**src/rtl/main_exp32.sv**
```systemverilog
// rtl/main_exp32.sv - single-cycle MIPS-style ALU with registered result, zero flag and branch offset
module main_exp32 (
    input  logic        clk,
    input  logic        rst,
    input  logic [0:1]  ALUop,
    input  logic [0:31] RD1,
    input  logic [0:31] RD2,
    input  logic [0:31] SE,
    output logic        Zero,
    output logic [0:31] Out,
    output logic [0:31] Out2
);

    localparam logic [2:0] OP_ADD = 3'd0;
    localparam logic [2:0] OP_SUB = 3'd1;
    localparam logic [2:0] OP_AND = 3'd2;
    localparam logic [2:0] OP_OR  = 3'd3;
    localparam logic [2:0] OP_SLT = 3'd4;

    logic [0:5]  w_funct;
    logic [2:0]  w_op;
    logic [0:31] w_b;
    logic [0:31] w_result;
    logic [0:31] w_offset;

    logic        r_zero;
    logic [0:31] r_out;
    logic [0:31] r_out2;

    assign w_funct  = SE[26:31];
    // Only the register-based classes (01, 10) take RD2 as operand B.
    assign w_b      = (ALUop[0] ^ ALUop[1]) ? RD2 : SE;
    assign w_offset = {SE[2:31], 2'b00};

    always_comb begin
        w_op = OP_ADD;
        case (ALUop)
            2'b01: w_op = OP_SUB;
            2'b10: begin
                case (w_funct)
                    6'b100000: w_op = OP_ADD;
                    6'b100010: w_op = OP_SUB;
                    6'b100100: w_op = OP_AND;
                    6'b100101: w_op = OP_OR;
                    6'b101010: w_op = OP_SLT;
                    default:   w_op = OP_ADD;
                endcase
            end
            default: w_op = OP_ADD;
        endcase
    end

    always_comb begin
        w_result = '0;
        case (w_op)
            OP_SUB:  w_result = RD1 - w_b;
            OP_AND:  w_result = RD1 & w_b;
            OP_OR:   w_result = RD1 | w_b;
            OP_SLT:  w_result = ($signed(RD1) < $signed(w_b)) ? 32'd1 : 32'd0;
            default: w_result = RD1 + w_b;
        endcase
    end

    always_ff @(posedge clk or posedge rst) begin
        if (rst) begin
            r_out  <= '0;
            r_out2 <= '0;
            r_zero <= 1'b1;
        end else begin
            r_out  <= w_result;
            r_out2 <= w_offset;
            r_zero <= (w_result == 32'd0);
        end
    end

    assign Out  = r_out;
    assign Out2 = r_out2;
    assign Zero = r_zero;

endmodule

```
**config.mk**
```make
export PLATFORM = ihp-sg13g2
export DESIGN_NAME = main_exp32
export DESIGN_NICKNAME = d
export VERILOG_FILES = /design/src/rtl/main_exp32.sv
export SDC_FILE = /design/constraint.sdc
export NUM_CORES = 1
export LEC_CHECK = 0
export ABC_AREA = 1
export BUFFER_PORTS_ARGS = -buffer_cell sg13g2_buf_2
export CAP_MARGIN = 20
export CORE_MARGIN = 25
export CORE_UTILIZATION = 40
export DETAILED_ROUTE_END_ITERATION = 8
export PLACE_DENSITY = 0.67
export SLEW_MARGIN = 20
export SYNTH_ARGS = -nofsm -noshare
export SYNTH_HDL_FRONTEND = slang
export SYNTH_SLANG_ARGS = --single-unit
```
**constraint.sdc**
```tcl
create_clock -name clk -period 6.71 [get_ports clk]
set_input_delay 1.342 -clock clk [delete_from_list [all_inputs] [get_ports clk]]
set_output_delay 1.342 -clock clk [all_outputs]
set_load 0.005 [all_outputs]
```
==> out/results.md, run 1 <==
Run status
* **status** complete, but fails checks
* **failing checks** fanout limit

STA
* **min cycle time layout** 4530 ps
* **final total negative setup slack** 0 ps
* **setup repair after global routing missed its margin** no
* **Worst-Margin Slew** 430 ps
* **Highest Clock Rate** 221 MHz
* **final hold violations** 0
* **pins over their fanout limit** 1
* **final hold slack** 1130 ps
* **final count of negative-setup-slack endpoints** 0
* **headroom to the max-slew limit** 82.9%
* **ratio of final minimum period to clock period** 67.5%
* **pins over their slew limit** 0

Setup path
* **maximum fanout count along the critical path** 8
* **category of the most critical setup path** in2reg
* **arrival time of data at the critical path endpoint** 4720 ps
* **data required time at the worst endpoint** 6900 ps
* **cell occurring most often along the worst timing path** sg13g2_nand2_2
* **Worst path max stage delay** 300 ps
* **CP Capture Type** flop
* **slowest stage cell, crit path** sg13g2_xor2_1
* **launching element type of the critical path** input pin

Min path
* **path class of the lowest-slack min-delay path** in2reg

Drt
* **initial DRC count** 334
* **DRC Markers** 0
* **via-per-instance ratio** 5.55
* **routed via count** 5994
* **average wire length per cell after detail routing** 24.0 µm
* **wirelength, routed** 25900 µm
* **number of nets with antenna violations after detailed routing** 0
* **number of iterations in the first detailed-routing pass** 4

Synth
* **share of synthesized area occupied by flip-flops and latches** 30.9%
* **Mapped Avg Cell Area** 11.3 µm²
* **Yosys warning count** 1
* **Yosys reg bits** 63
* **cell area after synthesis** 0.00998 mm²
* **Post-Syn Instances** 886
* **Yosys cell types** 31

GRT
* **first-pass GRT wire length** 38800 µm
* **Total GRT Usage** 7.96%
* **largest net degree at the start of global routing** 17
* **initial antenna violation count** 0
* **number of global-route vias before repair** 6045
* **GRT overflow** 0

Floorplan
* **floorplan die area** 0.0432 mm²
* **tap cells** 0
* **ports placed on the boundary** 165
* **Die Wd** 208 µm
* **initial standard-cell utilization of the core** 40.9%
* **total core area** 0.0244 mm²
* **Site Rows** 41
* **die height** 208 µm

Finish
* **signed area change from the synthesized netlist to the final layout** 22.8%
* **Final Util** 50.2%
* **# nets final** 1181
* **multi-input logic area** 0.00596 mm²
* **antenna cells** 0
* **fillers** 1541
* **register cell area after layout** 0.00309 mm²
* **fraction of final layout cells sized beyond drive strength 1** 28.1%

Clocking
* **clock-pin transition on the worst setup and hold timing paths** 30 ps
* **number of setup buffers added after CTS** 0
* **TritonCTS clock tree** done
* **root buffer cell** sg13g2_buf_8
* **htree depth** 4
* **maximum root-to-sink buffer count** 2
* **CTS hold repair buffers** 0
* **CTS sink count** 63
* **count of instances resized after the clock tree is built** 0
* **Inserted Clock Buffers** 17

Power and ir drop
* **peak supply drop** 5.52 mV
* **leakage power total** 820 nW
* **overall power** 1.42 mW
* **power density normalized to cell area** 116 mW/mm²

Placed design
* **count of port buffers added during placement** 162
* **DPL Wire Length** 21700 µm
* **gpl congestion** 0.525

Job
* **max capacitance violation total** 0

Yosys cell counts, drive strengths merged:
master | number | area (µm²)
a21o | 3 | 38.1
a21oi | 60 | 555
a221oi | 1 | 14.5
a22oi | 6 | 65.1
and2 | 3 | 27.2
and3 | 1 | 12.7
buf | 22 | 210
dfrbpq | 63 | 3090
inv | 129 | 717
nand2 | 217 | 1950
nand2b | 42 | 392
nand3 | 87 | 789
nand3b | 3 | 38.1
nand4 | 2 | 21.8
nor2 | 140 | 1050
nor2b | 8 | 76.2
nor3 | 10 | 90.7
nor4 | 3 | 32.7
o21ai | 78 | 708
tielo | 1 | 7.26
xnor2 | 5 | 72.6
xor2 | 2 | 29.0
metal layers:
metal	share of wire (%)	track usage (%)	vias to the layer above	routed length, µm
Metal1	-	-	3232	-
Metal2	51	18.8	2665	13200
Metal3	47	13.6	97	12100
Metal4	2.1	0	0	551
Metal5	0	0	-	0
worst paths after layout:
kind | startpoint | to | slack, ps | cells past startpoint
max in group asynchronous | rst | Out[12]$_DFF_PP0_ | 4530 | 5
worst min-delay path | SE[4] | Out2[2]$_DFF_PP0_ | 1130 | 1
worst max-delay path | ALUop[0] | Zero$_DFF_PP1_ | 2180 | 40
min in group asynchronous | rst | Out2[21]$_DFF_PP0_ | 1340 | 2
cell families (layout without fill, tap and decap cells):
family	Yosys count	after routing	synth area share, %
simple gates	516	516	44.8
buf+inv	151	344	9.29
flops	63	63	30.9
xor+xnor	7	7	1.02
other cells	1	2	0.0727
compound gates	148	148	13.8
cell usage in the layout, fill, tap and decap left out:
cell,count
sg13g2_nand3b_1,3
sg13g2_nor2b_2,1
sg13g2_buf_2,162
sg13g2_nand2_1,114
sg13g2_a22oi_1,6
sg13g2_xnor2_1,5
sg13g2_a21o_1,3
sg13g2_xor2_1,2
sg13g2_nor2_1,132
sg13g2_nand3_1,87
sg13g2_nand4_1,2
sg13g2_a21oi_1,58
sg13g2_tielo,2
sg13g2_nor2_2,8
sg13g2_inv_2,8
sg13g2_a221oi_1,1
sg13g2_nand2_2,103
sg13g2_buf_8,1
sg13g2_dfrbpq_1,63
sg13g2_nand2b_1,40
sg13g2_nor3_1,10
sg13g2_buf_1,35
sg13g2_nor4_1,3
sg13g2_nand2b_2,2
sg13g2_nor2b_1,7
sg13g2_buf_16,16
sg13g2_inv_1,122
sg13g2_and3_1,1
sg13g2_and2_1,3
sg13g2_o21ai_1,78
sg13g2_a21oi_2,2
layout make-up:
| cell class | count | area share [%] |
|---|---|---|
| clock buffer | 17 | 6.12 |
| clock inverter | 1 | 0.0444 |
| inverter | 129 | 5.85 |
| multi-input combinational | 671 | 48.6 |
| sequential | 63 | 25.2 |
| tie | 2 | 0.118 |
| timing repair buffer | 197 | 14.1 |
per-stage QoR:
| step | instances | cell area [µm²] | setup slack, ps |
|---|---|---|---|
| 2_1_floorplan | 887 | 9980 | 2730 |
| 3_5_place_dp | 1062 | 11500 | 1930 |
| 4_1_cts | 1080 | 12300 | 2230 |
| 3_3_place_gp | 1062 | 11500 | 2020 |
| 6_report | 1080 | 12300 | 2180 |
| 5_1_grt | 1080 | 12300 | 1910 |
power breakdown:
group | internal [mW] | switching, mW | total (mW)
clock | 0.357 | 0.143 | 0.500
sequential | 0.562 | 0.00870 | 0.571
combinational | 0.135 | 0.215 | 0.350
state kept, by name (all words and copies together), names as in the netlist:
register  cells
Zero          1
Out2         30
Out          32
worst max-delay path, delay by kind of cell:
kind                      cells  cell delay, ps
xor gates and xnor gates      1             300
buffers and inverters         2             320
AOI/OAI and AO/OA             3             350
and+or+nand+nor              34            2400
Power figures use the tool's default switching activity.
==> run 2, diff against run 1 <==
clock period = 4.45 ns   (was 6.71 ns; I/O delays follow)
==> out/results.md, run 2 (same netlist as run 1, synthesis figures left out) <==
Setup path
* **CP delay by family, top** simple AND/OR/NAND/NOR gates
* **category of the most critical setup path** in2reg
* **maximum fanout count along the critical path** 7
* **arrival time of data at the critical path endpoint** 4060 ps
* **CP Capture Type** flop
* **cell occurring most often along the worst timing path** sg13g2_nand2_2
* **Worst path max stage delay** 260 ps
* **launching element type of the critical path** input pin
* **CP bufs+invs** 3
* **slowest stage cell, crit path** sg13g2_xnor2_1
* **data required time at the worst endpoint** 4620 ps

Finish
* **# nets final** 1183
* **final instance area** 0.0123 mm²
* **most common cell after layout, fill and taps aside** sg13g2_buf_2
* **number of flip-flops under the largest register name** 32
* **highest-count cells in the layout ignoring fill and taps** sg13g2_buf_2, sg13g2_nor2_1, sg13g2_inv_1
* **antenna cells** 0
* **fraction of final layout cells sized beyond drive strength 1** 28.0%
* **signed area change from the synthesized netlist to the final layout** 23.0%

Floorplan
* **total core area** 0.0244 mm²
* **tap cells** 0
* **ports placed on the boundary** 165
* **Die Wd** 208 µm
* **initial standard-cell utilization of the core** 40.9%
* **Site Rows** 41
* **floorplan die area** 0.0432 mm²
* **die height** 208 µm

GRT
* **Total GRT Usage** 7.86%
* **largest net degree at the start of global routing** 17
* **first-pass GRT wire length** 38300 µm
* **GRT overflow** 0
* **initial antenna violation count** 0
* **number of global-route vias before repair** 6149

Clocking
* **Inserted Clock Buffers** 17
* **root buffer cell** sg13g2_buf_8
* **clock-pin transition on the worst setup and hold timing paths** 30 ps
* **CTS sink count** 63
* **htree depth** 4
* **maximum root-to-sink buffer count** 2
* **number of setup buffers added after CTS** 0
* **CTS hold repair buffers** 0
* **count of instances resized after the clock tree is built** 0
* **TritonCTS clock tree** done

STA
* **final total negative setup slack** 0 ps
* **ratio of final minimum period to clock period** 87.3%
* **setup repair after global routing missed its margin** no
* **pins over their fanout limit** 1
* **pins over their slew limit** 0
* **min cycle time layout** 3890 ps
* **Worst-Margin Slew** 373 ps
* **final hold violations** 0
* **final count of negative-setup-slack endpoints** 0
* **setup slack of the critical path after layout** 565 ps
* **Highest Clock Rate** 257 MHz
* **headroom to the max-slew limit** 85.1%

Job
* **max capacitance violation total** 0

Drt
* **routed via count** 6000
* **number of nets with antenna violations after detailed routing** 0
* **number of iterations in the first detailed-routing pass** 4
* **via-per-instance ratio** 5.55
* **initial DRC count** 221
* **wirelength, routed** 25200 µm
* **average wire length per cell after detail routing** 23.3 µm
* **DRC Markers** 0

Placed design
* **count of port buffers added during placement** 162
* **worst slack after detailed placement** 260 ps
* **placed cell area** 0.0115 mm²
* **DPL Wire Length** 21500 µm
* **gpl congestion** 0.533

Min path
* **capture endpoint of the worst hold path** Out2[20]$_DFF_PP0_
* **source of the worst hold timing path** SE[22]
* **hold path cells** 1
* **path class of the lowest-slack min-delay path** in2reg

Power and ir drop
* **power density normalized to cell area** 174 mW/mm²
* **peak supply drop** 4.41 mV
* **leakage power total** 817 nW
* **overall power** 2.14 mW

Run status
* **failing checks** fanout limit
* **status** complete, but fails checks

[run 2: cell count changes in the layout (fill, tap and decap cells not counted)]
cell          previous run  this run
sg13g2_buf_1            35        37
[run 2: power breakdown]
group,switching [mW],internal [mW],total (mW)
clock network,0.212,0.538,0.751
logic,0.321,0.203,0.525
registers,0.0118,0.848,0.860
total,0.545,1.59,2.14
[run 2: how the worst max path moves through the flow]
stage / start / end / slack (ps) / cells past startpoint
CTS: ALUop[0] / Zero$_DFF_PP1_ / 560 / 36
floorplan: ALUop[0] / Zero$_DFF_PP1_ / 920 / 43
detailed placement: ALUop[0] / Zero$_DFF_PP1_ / 260 / 36
global route: ALUop[0] / Zero$_DFF_PP1_ / 250 / 36
global placement: ALUop[0] / Zero$_DFF_PP1_ / 350 / 36
finish: ALUop[0] / Zero$_DFF_PP1_ / 560 / 36
[run 2: final cells by class]
class                           count  area, µm²
Timing Repair Buffer              199       1740
Clock buffer                       17        749
Fill cell                        1551      12100
Inverter                          129        717
Tie cell                            2       14.5
Sequential cell                    63       3090
Multi-Input combinational cell    671       5960
Clock inverter                      1       5.44
[run 2: metal layers]
| layer | wire, µm | track usage [%] |
|---|---|---|
| Metal2 | 12600 | 18.3 |
| Metal3 | 11900 | 13.6 |
| Metal4 | 664 | 0.0206 |
| Metal5 | 0 | 0 |
[run 2: through the flow]
stage / util, % / std cells / hold slack, ps
finish: 50.3 / 1082 / 673
global route: 50.3 / 1082 / 610
CTS: 50.3 / 1082 / 646
detailed placement: 47.2 / 1064 / 986
global placement: 47.2 / 1064 / 987
floorplan: - / 887 / 922
